$ cat config.mk
export PLATFORM = ihp-sg13g2
export DESIGN_NAME = pipeline_controller
export DESIGN_NICKNAME = d
export VERILOG_FILES = /design/src/rtl/pipeline_controller.sv
export SDC_FILE = /design/constraint.sdc
export NUM_CORES = 1
export LEC_CHECK = 0
export BUFFER_PORTS_ARGS = -buffer_cell sg13g2_buf_2
export CORE_MARGIN = 20
export CORE_UTILIZATION = 51
export DETAILED_ROUTE_END_ITERATION = 10
export PLACE_DENSITY = 0.82
export SLEW_MARGIN = 25
export SYNTH_ARGS = -nofsm -noshare
export SYNTH_HDL_FRONTEND = slang
export SYNTH_SLANG_ARGS = --single-unit
$ cat constraint.sdc
create_clock -name clk -period 1.7 [get_ports clk]
set_clock_uncertainty 0.1 [all_clocks]
set_input_delay 0 -clock clk [delete_from_list [all_inputs] [get_ports clk]]
set_output_delay 0 -clock clk [all_outputs]
set_load 0.02 [all_outputs]
$ cat src/rtl/pipeline_controller.sv
// Control and hazard unit for a 5-stage RV32I pipeline: decode in D, control
// pipeline D/E -> E/M -> M/W, branch resolution in E, stall/flush/forwarding.
module pipeline_controller #(
    parameter int CNT_W = 32
) (
    input  logic             clk,
    input  logic             rst,
    input  logic [6:0]       op,
    input  logic [2:0]       func3,
    input  logic [6:0]       func7,
    input  logic             zero,
    input  logic             blt,
    input  logic             bge,
    input  logic [4:0]       Rs1D,
    input  logic [4:0]       Rs2D,
    input  logic [4:0]       Rs1E,
    input  logic [4:0]       Rs2E,
    input  logic [4:0]       RdE,
    input  logic [4:0]       RdM,
    input  logic [4:0]       RdW,
    output logic [2:0]       ImmSrcD,
    output logic             ALUSrcE,
    output logic [2:0]       ALUControlE,
    output logic             MemWriteM,
    output logic             RegWriteW,
    output logic [1:0]       ResultSrcW,
    output logic             PCSrcE,
    output logic             StallF,
    output logic             StallD,
    output logic             FlushD,
    output logic             FlushE,
    output logic [1:0]       ForwardAE,
    output logic [1:0]       ForwardBE,
    output logic [CNT_W-1:0] instret,
    output logic             illegal
);

    localparam logic [6:0] OP_R    = 7'b0110011;
    localparam logic [6:0] OP_I    = 7'b0010011;
    localparam logic [6:0] OP_LW   = 7'b0000011;
    localparam logic [6:0] OP_SW   = 7'b0100011;
    localparam logic [6:0] OP_B    = 7'b1100011;
    localparam logic [6:0] OP_JAL  = 7'b1101111;
    localparam logic [6:0] OP_LUI  = 7'b0110111;
    localparam logic [6:0] OP_NONE = 7'b0000000;

    localparam logic [2:0] ALU_ADD   = 3'b000;
    localparam logic [2:0] ALU_SUB   = 3'b001;
    localparam logic [2:0] ALU_AND   = 3'b010;
    localparam logic [2:0] ALU_OR    = 3'b011;
    localparam logic [2:0] ALU_SLT   = 3'b100;
    localparam logic [2:0] ALU_SLTU  = 3'b101;
    localparam logic [2:0] ALU_BUFFB = 3'b110;
    localparam logic [2:0] ALU_XOR   = 3'b111;

    typedef struct packed {
        logic       valid;
        logic       reg_write;
        logic [1:0] result_src;
        logic       mem_write;
        logic       jump;
        logic       branch;
        logic [2:0] func3;
        logic [2:0] alu_ctrl;
        logic       alu_src;
    } de_t;

    typedef struct packed {
        logic       valid;
        logic       reg_write;
        logic [1:0] result_src;
        logic       mem_write;
    } em_t;

    typedef struct packed {
        logic       valid;
        logic       reg_write;
        logic [1:0] result_src;
    } mw_t;

    // Only R-type uses func7[5] to select SUB; addi ignores it.
    function automatic logic [2:0] alu_dec(input logic [2:0] f3, input logic f7b5, input logic is_r);
        logic [2:0] ctrl;
        case (f3)
            3'b000:  ctrl = (is_r & f7b5) ? ALU_SUB : ALU_ADD;
            3'b010:  ctrl = ALU_SLT;
            3'b011:  ctrl = ALU_SLTU;
            3'b100:  ctrl = ALU_XOR;
            3'b110:  ctrl = ALU_OR;
            3'b111:  ctrl = ALU_AND;
            default: ctrl = ALU_ADD;
        endcase
        return ctrl;
    endfunction

    // M-stage result has priority because it is the younger producer.
    function automatic logic [1:0] fwd_sel(input logic [4:0] rs, input logic rw_m, input logic [4:0] rd_m,
                                           input logic rw_w, input logic [4:0] rd_w);
        logic [1:0] sel;
        if (rw_m && (rd_m != 5'd0) && (rd_m == rs)) begin
            sel = 2'b10;
        end else if (rw_w && (rd_w != 5'd0) && (rd_w == rs)) begin
            sel = 2'b01;
        end else begin
            sel = 2'b00;
        end
        return sel;
    endfunction

    de_t              dec_s;
    logic [2:0]       imm_src_s;
    logic             illegal_op_s;
    logic             taken_s;
    logic             pc_src_s;
    logic             lw_stall_s;

    de_t              de_d, de_q;
    em_t              em_d, em_q;
    mw_t              mw_d, mw_q;
    logic [CNT_W-1:0] instret_d, instret_q;
    logic             illegal_d, illegal_q;

    // D-stage instruction decode.
    always_comb begin
        dec_s        = '0;
        imm_src_s    = 3'b000;
        illegal_op_s = 1'b0;
        dec_s.func3  = func3;
        case (op)
            OP_R: begin
                dec_s.valid     = 1'b1;
                dec_s.reg_write = 1'b1;
                dec_s.alu_ctrl  = alu_dec(func3, func7[5], 1'b1);
            end
            OP_I: begin
                dec_s.valid     = 1'b1;
                dec_s.reg_write = 1'b1;
                dec_s.alu_src   = 1'b1;
                dec_s.alu_ctrl  = alu_dec(func3, func7[5], 1'b0);
            end
            OP_LW: begin
                dec_s.valid      = 1'b1;
                dec_s.reg_write  = 1'b1;
                dec_s.alu_src    = 1'b1;
                dec_s.result_src = 2'b01;
            end
            OP_SW: begin
                dec_s.valid     = 1'b1;
                dec_s.mem_write = 1'b1;
                dec_s.alu_src   = 1'b1;
                imm_src_s       = 3'b001;
            end
            OP_B: begin
                dec_s.valid    = 1'b1;
                dec_s.branch   = 1'b1;
                dec_s.alu_ctrl = ALU_SUB;
                imm_src_s      = 3'b010;
            end
            OP_JAL: begin
                dec_s.valid      = 1'b1;
                dec_s.jump       = 1'b1;
                dec_s.reg_write  = 1'b1;
                dec_s.result_src = 2'b10;
                imm_src_s        = 3'b011;
            end
            OP_LUI: begin
                dec_s.valid     = 1'b1;
                dec_s.reg_write = 1'b1;
                dec_s.alu_src   = 1'b1;
                dec_s.alu_ctrl  = ALU_BUFFB;
                imm_src_s       = 3'b100;
            end
            OP_NONE: begin
                dec_s.func3 = 3'b000;
            end
            default: begin
                dec_s.func3  = 3'b000;
                illegal_op_s = 1'b1;
            end
        endcase
    end

    // Branch resolution and hazard detection.
    always_comb begin
        case (de_q.func3)
            3'b000:  taken_s = zero;
            3'b001:  taken_s = ~zero;
            3'b100:  taken_s = blt;
            3'b101:  taken_s = bge;
            default: taken_s = 1'b0;
        endcase
        pc_src_s   = de_q.jump | (de_q.branch & taken_s);
        lw_stall_s = (de_q.result_src == 2'b01) && (RdE != 5'd0) && ((RdE == Rs1D) || (RdE == Rs2D));
    end

    // Next-state for the control pipeline, retire counter and sticky flag.
    always_comb begin
        if (lw_stall_s || pc_src_s) begin
            de_d = '0;
        end else begin
            de_d = dec_s;
        end
        em_d = '{valid: de_q.valid, reg_write: de_q.reg_write,
                 result_src: de_q.result_src, mem_write: de_q.mem_write};
        mw_d = '{valid: em_q.valid, reg_write: em_q.reg_write, result_src: em_q.result_src};
        if (mw_q.valid) begin
            instret_d = instret_q + {{(CNT_W-1){1'b0}}, 1'b1};
        end else begin
            instret_d = instret_q;
        end
        illegal_d = illegal_q | (illegal_op_s & ~lw_stall_s & ~pc_src_s);
    end

    // State registers; reset discards in-flight controls immediately.
    always_ff @(posedge clk or posedge rst) begin
        if (rst) begin
            de_q      <= '0;
            em_q      <= '0;
            mw_q      <= '0;
            instret_q <= '0;
            illegal_q <= 1'b0;
        end else begin
            de_q      <= de_d;
            em_q      <= em_d;
            mw_q      <= mw_d;
            instret_q <= instret_d;
            illegal_q <= illegal_d;
        end
    end

    // Decoded immediate select is forced quiet while reset is held.
    assign ImmSrcD     = rst ? 3'b000 : imm_src_s;
    assign ALUSrcE     = de_q.alu_src;
    assign ALUControlE = de_q.alu_ctrl;
    assign MemWriteM   = em_q.mem_write;
    assign RegWriteW   = mw_q.reg_write;
    assign ResultSrcW  = mw_q.result_src;
    assign PCSrcE      = pc_src_s;
    assign StallF      = lw_stall_s;
    assign StallD      = lw_stall_s;
    assign FlushD      = pc_src_s;
    assign FlushE      = lw_stall_s | pc_src_s;
    assign ForwardAE   = fwd_sel(Rs1E, em_q.reg_write, RdM, mw_q.reg_write, RdW);
    assign ForwardBE   = fwd_sel(Rs2E, em_q.reg_write, RdM, mw_q.reg_write, RdW);
    assign instret     = instret_q;
    assign illegal     = illegal_q;

endmodule

### After elaboration in Yosys (flattened, before gate mapping)

Cells that the tools add are included.

* output and inout port bits: 53
* word-level logic and storage cells: 91
* register bits after elaboration: 56

* add/sub/neg operators: 1
* reductions and logical operators: 20
* bitwise gates (word level): 9
* equal/unequal tests: 22
* mux-type cells: 21

Operators with widths (number)
* $add 32x1->32 const B: 1
* $eq 5x5->1: 6
* $pmux 3 s4: 2
* $eq 7x6->1 const B: 3
* $pmux 3 s6: 1
* $eq 3x3->1 const B: 5
* $pmux 3 s5: 1
* $reduce_bool 5->1: 3
* $eq 7x7->1 const B: 2
* $mux 14: 1
* $mux 1: 10
* $logic_and 1x1->1: 8
* $reduce_or 8->1: 1
* $eq 7x2->1 const B: 1
* $eq 7x5->1 const B: 1
* $logic_not 7->1: 1
* $reduce_or 7->1: 1
* $eq 3x2->1 const B: 2
* $logic_not 3->1: 2
* $mux 3: 2
* $reduce_or 5->1: 1
* $mux 2: 2
* $pmux 1 s4: 1
* $pmux 2 s2: 1
* 7 further kinds: 14

### Logic depth before layout (Yosys ltp)

Gate-level depths: netlist of the first run.

* depth after elaboration: 7
* gate-level depth with buffers: 7
* gate-level depth less buffers: 5

### Least setup slack after synthesis of the first run

OpenSTA, ideal clock, no wires.

* kind: input-to-output
* start: input port rst
* end: output port ImmSrcD[1]
* cell stages on the path: 3
* arrival: 1.277 ns
* required time: 1.600 ns
* path buffers: 0
* path slack: 0.323 ns
* path through: inv_1 > nand4_1 > nor2_1

* longest elaborated chain between the ends: 1

RTL lines
* start: declaration: line 7 `input logic rst,`
* $mux 3: line 232 `assign ImmSrcD = rst ? 3'b000 : imm_src_s;`
* end: declaration: line 21 `output logic [2:0] ImmSrcD,`

No other way between the ends.

==> results of run 1 <==
[timing repair]
item | CTS | global route
resized for setup | 0 | 1
endpoints found under the hold margin | 13 | 0
setup buffers | 0 | 3
setup endpoints to repair | 0 | 1
hold buffers | 18 | 0
[through the flow]
step	setup slack, ps	power [W]	utilization (%)	instances	cell area (sq um)
2_1_floorplan	323.2	0.001968	-	265	4988
3_3_place_gp	262.7	0.002075	63.49	368	5904
3_5_place_dp	233.0	0.002083	63.49	368	5904
4_1_cts	104.8	0.002547	68.12	396	6334
5_1_grt	31.11	0.002607	68.53	399	6372
6_report	88.80	0.002530	68.53	399	6372
[cell usage after synthesis, drive strengths merged]
cell type | n | area [sq um]
dfrbpq | 55 | 2694
xor2 | 35 | 508.0
xnor2 | 30 | 435.5
nand2 | 18 | 130.6
nand3 | 16 | 145.2
nor2 | 15 | 108.9
nor3 | 14 | 127.0
buf | 11 | 97.98
inv | 10 | 54.43
and2 | 8 | 72.58
nand4 | 8 | 87.09
o21ai | 8 | 72.58
and4 | 6 | 88.91
a21oi | 5 | 45.36
or4 | 5 | 72.58
nor2b | 4 | 36.29
nor4 | 4 | 43.55
and3 | 3 | 38.10
a21o | 2 | 25.40
a22oi | 2 | 21.70
mux2 | 2 | 36.29
or2 | 2 | 18.14
a221oi | 1 | 14.52
or3 | 1 | 12.70
[layout make-up]
cell class	instances	area [sq um]
multi-input combinational	189	2143
clock inverter	1	5.443
inverter	10	54.43
sequential	55	2694
timing repair buffer	135	1344
clock buffer	9	130.6
fill	435	2927
[path summary, 6_finish.rpt]
path | depth (start not counted) | slack (ps) | endpoint
max | 8 | 90 | ALUSrcE
min | 0 | 90 | em_q[4]
max reg2reg | 7 | 210 | ALUSrcE
min reg2reg | 0 | 90 | em_q[4]
max in group asynchronous | 4 | 1040 | instret[2]
min in group asynchronous | 3 | 140 | instret[7]
[worst max-delay path: stages]
cell	delay (ps)
sg13g2_dlygate4sd3_1	360
sg13g2_buf_2	110
sg13g2_and2_2	140
sg13g2_xnor2_1	90
sg13g2_nand2_1	60
sg13g2_dlygate4sd3_1	390
sg13g2_nor3_1	90
sg13g2_dlygate4sd3_1	400
[sequential cells by signal (all words and copies together) (netlist names)]
name	flops
instret	32
ALUControlE	3
mw_q	1
de_q	9
MemWriteM	1
illegal	1
RegWriteW	1
ResultSrcW	2
em_q	4
ALUSrcE	1
[kinds of logic after synthesis]
family / after synthesis
muxes: 2
AOI/OAI and AO/OA: 18
DFF: 55
buffers and inverters: 21
xor gates and xnor gates: 65
and+or+nand+nor: 104
[report_power, final]
part	switching (W)	internal, W
logic	0.000122	0.000123
clock network	0.000254	0.000197
registers	0.0000309	0.00180
[routing by layer]
metal / global-route usage [%] / vias to the layer above
Metal5: 0 / -
Metal4: 0 / 0
Metal3: 10.52 / 56
Metal2: 19.31 / 1021
Metal1: - / 1207
==> impl_results.md, run 1 <==
- Number of antenna violations at the first check in global routing: 0
- Peak fanout along the critical path: 5
- Share of final-layout standard cells stronger than drive strength 1: 29.07%
- Clk sinks: 55
- Smallest hold slack: 93.55 ps
- Worst hold path startpoint: de_q[13]
- XOR/XNOR share of the synthesized area: 18.92%
- Via count of the first global-routing pass: 2335
- Initial DRC Count: 106
- Worst VDD drop: 0.003134 V
- Starting density of the core: 53.64%
- Yosys warnings: 1
- Number of optimization iterations in the first detailed-route pass: 4
- I/O pin count: 110
- Unrepaired setup endpoints after global routing: false
- Max frequency: 0.6207 GHz
- Clock insertion delay at the later pin of the skew report: 240 ps
- Type of the worst min-delay path: flip-flop to flip-flop
- Simple-gate area share of the yosys netlist: 19.68%
- Maximum level of the CTS H-tree: 3
- Final setup violation count: 0
- Net count of the mapped netlist: 322
- WP data arrival: 1630 ps
- Launch point of the worst reg-to-reg path: de_q[4]
- Gp weighted congestion: 0.5789
- Antenna Diode Count: 0
- Worst setup path start: op[4]
- Maximum count of clock buffers along a single path: 2
- Chip height: 138.9 microns
- Total of flip-flops plus latches after synthesis: 55
- Worst path required time: 1720 ps
- Dominant combinational cell family by area after synthesis: simple AND/OR/NAND/NOR gates
- P&R area growth vs syn: 27.76%
- Metal2 wire length: 5761 microns
- Run status: finished clean
- Count of max-cap constraint violations: 0
- Power per cell area: 397.1 nW/um^2
- Kind of end point of the critical path: flip-flop
- Most common cell after layout, fill and taps aside: sg13g2_buf_2
- Uppermost layer routed: Metal4
- Post-synthesis sequential area ratio: 54.02%
- Grt total ovfl: 0
- Period Utilization, post-route: 94.78%
- Final Hold Vio Count: 0
- Clock root buffer: sg13g2_buf_4
- All-Layer GR Usage: 7.183%
- Total length of routed Metal4 wires: 199 microns
- Per-cell routed wire length: 25.49 microns
- Final slew viol count: 0
- Core Box Area: 9299 sq um
- Wire length of the first global-routing pass: 15570 microns
- Row cnt: 25
- Number of clock buffers inserted by TritonCTS: 9
- Clock input transition at the sequential cells of the worst setup and hold paths: 50 ps
- Total Negative Setup Slacks: 0 ps
- Post-synthesis average cell area: 18.82 sq um
- Leakage power of the design: 225.2 nW
- TritonCTS clock tree: done
- Commonest non-fill, non-tap cells in the layout: sg13g2_buf_2, sg13g2_dfrbpq_1, sg13g2_xor2_1, sg13g2_xnor2_1
- Avg Vias per Cell: 5.724
- DRC violation count after routing: 0
- Metal3 wirelength from detailed routing: 4208 microns
- ANT nets after route: 0
- Max-fanout violation count: 0
- WS Path Type: input port to flip-flop
- # port buffers: 103
- Cell area after technology mapping: 4988 sq um
- Count of inserted tapcells: 0
- Final wirelength: 10170 microns
- Worst-margin pin slew: 288.2 ps
- Worst setup SP type: input port
- Relative slew margins: 88.50%
- Synth Instances: 265
- Clock period minus final worst setup slack: 1611 ps
- Width of the die: 138.9 microns
- Pin count of the biggest net entering global routing: 9
- Via count: 2284
- Mux contribution to synthesized area: 0.7275%
- Synthesized-area fraction occupied by ao, oa, aoi and oai cells: 3.600%
- Number of nets in the layout: 457
- Count of distinct cell types in the synthesized netlist: 27
- HPWL after detailed placement: 7960 microns
- Full die area: 19290 sq um
Note: power is estimated with default switching activity, not from simulation.
==> inputs of run 2 (changes only) <==
--- a/config.mk
+++ b/config.mk
@@ -5,11 +5,12 @@
 export SDC_FILE = /design/constraint.sdc
 export NUM_CORES = 1
 export LEC_CHECK = 0
-export BUFFER_PORTS_ARGS = -buffer_cell sg13g2_buf_2
 export CORE_MARGIN = 20
-export CORE_UTILIZATION = 51
+export CORE_UTILIZATION = 59
 export DETAILED_ROUTE_END_ITERATION = 10
-export PLACE_DENSITY = 0.82
+export DONT_BUFFER_PORTS = 1
+export PLACE_DENSITY = 0.78
+export RECOVER_POWER = 25
 export SLEW_MARGIN = 25
 export SYNTH_ARGS = -nofsm -noshare
 export SYNTH_HDL_FRONTEND = slang
==> run 2 against run 1 <==
  * Combinational power down 22%
  * Largest cell class unchanged
  * Count of clock-buffer cells in the layout unchanged
  * Sequential share of layout area up 5.9 points
  * Critical endpoint is now de_q[12]
  * Die area down 9.8%
  * Non-clock buffer count down 88
  * Utilization up 1.6 points
  * Global-route usage up 0.29 points
  * Largest power group unchanged
  * Critical path depth unchanged
  * Via count down 12%
==> impl_results.md, run 2 (same netlist as run 1, synthesis figures left out) <==
- Run status: finished clean
- Worst path required time: 1700 ps
- Worst-margin pin slew: 445.9 ps
- Metal3 wirelength from detailed routing: 4162 microns
- Worst VDD drop: 0.003484 V
- Total length of routed Metal4 wires: 178 microns
- Avg Vias per Cell: 6.434
- Part of the total power dissipated in the clock network: 18.1%
- All-Layer GR Usage: 7.477%
- Max-fanout violation count: 0
- # port buffers: 0
- Critical Path Most Common Cell: sg13g2_dlygate4sd3_1
- Gp weighted congestion: 0.5802
- Via count of the first global-routing pass: 2012
- Initial DRC Count: 119
- Clock period minus final worst setup slack: 1636 ps
- Kind of end point of the critical path: flip-flop
- Cell-by-cell listing of the critical path: dlygate4sd3_1 -> nor2b_2 -> a22oi_1 -> o21ai_1 -> dlygate4sd3_1 -> nand2_1 -> dlygate4sd3_1 -> nor2_1
- Maximum level of the CTS H-tree: 3
- Count of buffer and inverter cells on the critical path: 3
- Pin count of the biggest net entering global routing: 9
- Number of clock buffers inserted by TritonCTS: 9
- Fill cell total of the finished layout: 353
- Antenna Diode Count: 0
- Count of inserted tapcells: 0
- Relative slew margins: 82.22%
- Power per cell area: 440.5 nW/um^2
- Sequential share of power: 74.2%
- TritonCTS clock tree: done
- Worst setup SP type: input port
- Footprint of the multi-input gates: 2157 sq um
- Worst setup timing slack at the placement stage: 103.7 ps
- Final Hold Vio Count: 0
- HPWL after detailed placement: 7353 microns
- WS Path Type: input port to flip-flop
- Number of optimization iterations in the first detailed-route pass: 4
- Final setup violation count: 0
- Number of nets in the layout: 369
- Clock input transition at the sequential cells of the worst setup and hold paths: 50 ps
- Via count: 2001
- Type of the worst min-delay path: input port to output pin
- I/O pin count: 110
- ANT nets after route: 0
- P&R area growth vs syn: 12.11%
- Full die area: 17410 sq um
- Maximum count of clock buffers along a single path: 2
- Period Utilization, post-route: 96.23%
- Count of max-cap constraint violations: 0
- Clock root buffer: sg13g2_buf_4
- Net switching power of the design: 0.0003749 W
- Setup WS post-layout: 64.06 ps
- Internal power: 0.002088 W
- Sequential cell area: 2694 sq um
- Core Box Area: 7971 sq um
- Row cnt: 23
- Width of the die: 131.9 microns
- Chip height: 131.9 microns
- Commonest non-fill, non-tap cells in the layout: sg13g2_dfrbpq_1, sg13g2_xor2_1, sg13g2_xnor2_1, sg13g2_buf_1, sg13g2_dlygate4sd3_1
- Largest register FFs: 32
- DRC violation count after routing: 0
- Clk sinks: 55
- Wire length of the first global-routing pass: 14380 microns
- Switching fraction of total power: 15.22%
- Largest stage delay, worst path: 400 ps
- Max frequency: 0.6113 GHz
- Leakage power of the design: 181.4 nW
- Grt total ovfl: 0
- Portion of total power attributed to combinational logic: 7.7%
- Per-cell routed wire length: 30.55 microns
- WP data arrival: 1640 ps
- Number of antenna violations at the first check in global routing: 0
- Clock insertion delay at the later pin of the skew report: 230 ps
- Share of final-layout standard cells stronger than drive strength 1: 5.466%
- Total Negative Setup Slacks: 0 ps
- Slowest cell on the critical path: sg13g2_dlygate4sd3_1
- Final slew viol count: 0
- Most common cell after layout, fill and taps aside: sg13g2_dfrbpq_1
- Uppermost layer routed: Metal4
- Final wirelength: 9500 microns
- Starting density of the core: 62.58%
- Metal2 wire length: 5159 microns
- Category of cells accounting for the largest share of critical-path delay: buffers and inverters
- Peak fanout along the critical path: 7
[run 2: routing by layer]
metal | GRT usage, % | vias up
Metal5 | 0 | -
Metal4 | 0.02700 | 0
Metal3 | 11.77 | 37
Metal2 | 19.01 | 929
Metal1 | - | 1035
[run 2: repair_timing]
action                                  in CTS  in global routing
setup buffers                                0                  3
hold endpoints to repair                    16                  1
endpoints found under the setup margin       0                  4
hold buffers                                20                  1
gates resized for setup                      0                  3
[run 2: final timing paths]
check                      slack [ps]     start  cells after the start         end
hold / removal                     20     op[6]                      2  ImmSrcD[1]
min in group asynchronous         380       rst                      2     em_q[2]
setup / recovery                   60     op[5]                      8    de_q[12]
max in group asynchronous         640       rst                      4  instret[6]
setup reg to reg                  110   de_q[4]                      8     de_q[5]
hold reg to reg                    90  de_q[12]                      0     em_q[3]
[run 2: through the flow]
step / total power (W) / hold WS [ps] / instance area [sq um] / cells / utilization, %
finish: 0.002463 / 20.58 / 5592 / 311 / 70.16
global route: 0.002536 / 23.94 / 5592 / 311 / 70.16
CTS: 0.002477 / 11.87 / 5523 / 307 / 69.29
detailed placement: 0.002011 / -29.66 / 5060 / 277 / 63.49
global placement: 0.002004 / -29.56 / 5060 / 277 / 63.49
floorplan: 0.001968 / -39.66 / 4988 / 265 / -
[run 2: power by group through the flow]
stage	clock network (W)	registers, W	logic (W)
final	0.000446	0.00183	0.000191
after global routing	0.000498	0.00183	0.000209
after CTS	0.000465	0.00183	0.000186
after detailed placement	0	0.00185	0.000159
after global placement	0	0.00185	0.000154
after floorplan	0	0.00188	0.0000886
[run 2: worst register-to-register path, stage delays in order, from the launching register on]
cell and delay, ps:
sg13g2_dfrbpq_1 210, sg13g2_mux2_1 170, sg13g2_mux2_1 130, sg13g2_a21oi_2 90
sg13g2_o21ai_1 80, sg13g2_buf_4 110, sg13g2_buf_1 80, sg13g2_nor3_1 100
sg13g2_dlygate4sd3_1 400
[run 2: cell type report]
class / count / share of cell area, %
timing repair buffer: 47 / 9.831
inverter: 10 / 0.9734
clock inverter: 1 / 0.09734
sequential: 55 / 48.18
clock buffer: 9 / 2.336
multi-input combinational: 189 / 38.58
==> inputs of run 3 (changes only) <==
--- a/config.mk
+++ b/config.mk
@@ -6,10 +6,9 @@
 export NUM_CORES = 1
 export LEC_CHECK = 0
 export CORE_MARGIN = 20
-export CORE_UTILIZATION = 59
+export CORE_UTILIZATION = 35
 export DETAILED_ROUTE_END_ITERATION = 10
 export DONT_BUFFER_PORTS = 1
-export PLACE_DENSITY = 0.78
 export RECOVER_POWER = 25
 export SLEW_MARGIN = 25
 export SYNTH_ARGS = -nofsm -noshare
==> run 3 against run 2 <==
  * Non-clock buffer count down 6
  * Clock power about the same
  * Largest cell class unchanged
  * Cell count down 1.9%
  * Sequential share of layout area up 0.70 points
  * Combinational power up 5%
  * First-iteration DRC count down 55%
  * Critical path depth down 1
  * Sequential power about the same
  * Setup slack better by 2.6 ps
  * Global-route usage down 2.3 points
  * Die area up 46%
  * Cell area down 1.4%
==> impl_results.md, run 3 (same netlist as run 1, synthesis figures left out) <==
- Instance count after placement with tap cells included: 275
- Maximum count of clock buffers along a single path: 2
- Worst-margin pin slew: 440.5 ps
- Number of clock buffers inserted by TritonCTS: 9
- Largest register FFs: 32
- Clock input transition at the sequential cells of the worst setup and hold paths: 50 ps
- Via count of the first global-routing pass: 2035
- Worst path required time: 1710 ps
- Type of the worst min-delay path: input port to output pin
- Gp weighted congestion: 0.5619
- All-Layer GR Usage: 5.212%
- Internal power: 0.002087 W
- Final setup violation count: 0
- # port buffers: 0
- Final Hold Vio Count: 0
- Per-cell routed wire length: 31.90 microns
- Starting density of the core: 36.95%
- Footprint of the multi-input gates: 2148 sq um
- Initial DRC Count: 54
- Clock period minus final worst setup slack: 1633 ps
- WS Path Type: input port to flip-flop
- Via count: 1978
- Run status: finished clean
- Part of the total power dissipated in the clock network: 18.2%
- Sequential share of power: 73.6%
- Count of max-cap constraint violations: 0
- P&R area growth vs syn: 10.51%
- Peak fanout along the critical path: 4
- Final Instance Count excl. Fillers: 305
- Portion of total power attributed to combinational logic: 8.1%
- Maximum level of the CTS H-tree: 3
- Smallest hold slack: 7.483 ps
- Antenna Diode Count: 0
- Number of optimization iterations in the first detailed-route pass: 4
- Wire length of the first global-routing pass: 14730 microns
- Clk sinks: 55
- Count of inserted tapcells: 0
- Width of the die: 159.4 microns
- Power per cell area: 447.4 nW/um^2
- Number of cells traversed by the worst hold path: 2
- Number of antenna violations at the first check in global routing: 0
- Unrepaired setup endpoints after global routing: false
- Worst setup SP type: input port
- PnR Total Power: 0.002466 W
- Cell area after placement: 5044 sq um
- Share of final-layout standard cells stronger than drive strength 1: 3.607%
- TritonCTS clock tree: done
- Final wirelength: 9731 microns
- Kind of end point of the critical path: flip-flop
- ANT nets after route: 0
- Worst VDD drop: 0.004769 V
- Commonest non-fill, non-tap cells in the layout: sg13g2_dfrbpq_1, sg13g2_xor2_1, sg13g2_xnor2_1, sg13g2_buf_1, sg13g2_dlygate4sd3_1
- Fill cell total of the finished layout: 808
- Number of nets in the layout: 363
- Relative slew margins: 82.43%
- Full die area: 25400 sq um
- Post-Layout Inst Area: 5512 sq um
- DRC violation count after routing: 0
- WP data arrival: 1650 ps
- Row cnt: 30
- HPWL after detailed placement: 7960 microns
- Core Box Area: 13500 sq um
- Pin count of the biggest net entering global routing: 9
- Clock root buffer: sg13g2_buf_4
- Max frequency: 0.6123 GHz
- Leakage power of the design: 527.8 nW
- Avg Vias per Cell: 6.485
- Net switching power of the design: 0.0003791 W
- Clock insertion delay at the later pin of the skew report: 230 ps
- Period Utilization, post-route: 96.08%
- Chip height: 159.4 microns
- Switching fraction of total power: 15.37%
- Most common cell after layout, fill and taps aside: sg13g2_dfrbpq_1
- Worst R2R Path Depth: 7
- Grt total ovfl: 0
- Max-fanout violation count: 0
- Final slew viol count: 0
- Total Negative Setup Slacks: 0 ps
- I/O pin count: 110
- Sequential cell area: 2694 sq um
-- run 3: area by class of cell --
class,count,share of cell area (%)
Multi-Input combinational cell,189,38.97
Inverter,10,0.9875
Sequential cell,55,48.88
Clock inverter,1,0.09875
Clock buffer,9,2.370
Timing Repair Buffer,41,8.690
-- run 3: final timing paths --
check	startpoint	end	slack (ps)
worst max-delay path	op[2]	ALUControlE[1]	70
worst min-delay path	op[6]	ImmSrcD[1]	7
worst min register to register	de_q[13]	em_q[4]	100
max in group asynchronous	rst	instret[31]	1030
worst max register to register	de_q[4]	ALUControlE[1]	130
min in group asynchronous	rst	illegal	70
-- run 3: layer usage --
| layer | global-route usage (%) | wire length [microns] |
|---|---|---|
| Metal5 | 0 | 0 |
| Metal2 | 13.37 | 5392 |
| Metal4 | 0 | 133 |
| Metal3 | 8.094 | 4205 |
-- run 3: power by group through the flow --
stage / clock network, W / registers (W) / logic (W)
after global placement: 0 / 0.00184 / 0.000173
after floorplan: 0 / 0.00188 / 0.0000886
after detailed placement: 0 / 0.00184 / 0.000177
after global routing: 0.000508 / 0.00182 / 0.000220
final: 0.000449 / 0.00182 / 0.000201
after CTS: 0.000469 / 0.00182 / 0.000202
-- run 3: worst max-delay path, stage by stage --
cell	delay, ps
sg13g2_dlygate4sd3_1	400
sg13g2_nor3_2	150
sg13g2_and2_1	150
sg13g2_nand3_1	90
sg13g2_dlygate4sd3_1	410
sg13g2_a21oi_1	80
sg13g2_dlygate4sd3_1	370
-- run 3: timing repair --
action,4_1_cts,5_1_grt
hold endpoints to repair,15,0
setup buffers,0,0
gates resized for setup,0,1
hold buffers,20,0
endpoints found under the setup margin,0,1
-- run 3: through the flow --
step           worst slack, ps  utilization (%)
5_1_grt                  18.77            40.83
6_report                 66.69            40.83
3_3_place_gp             310.6            37.37
2_1_floorplan            323.2                -
3_5_place_dp             297.3            37.37
4_1_cts                  61.82            40.79
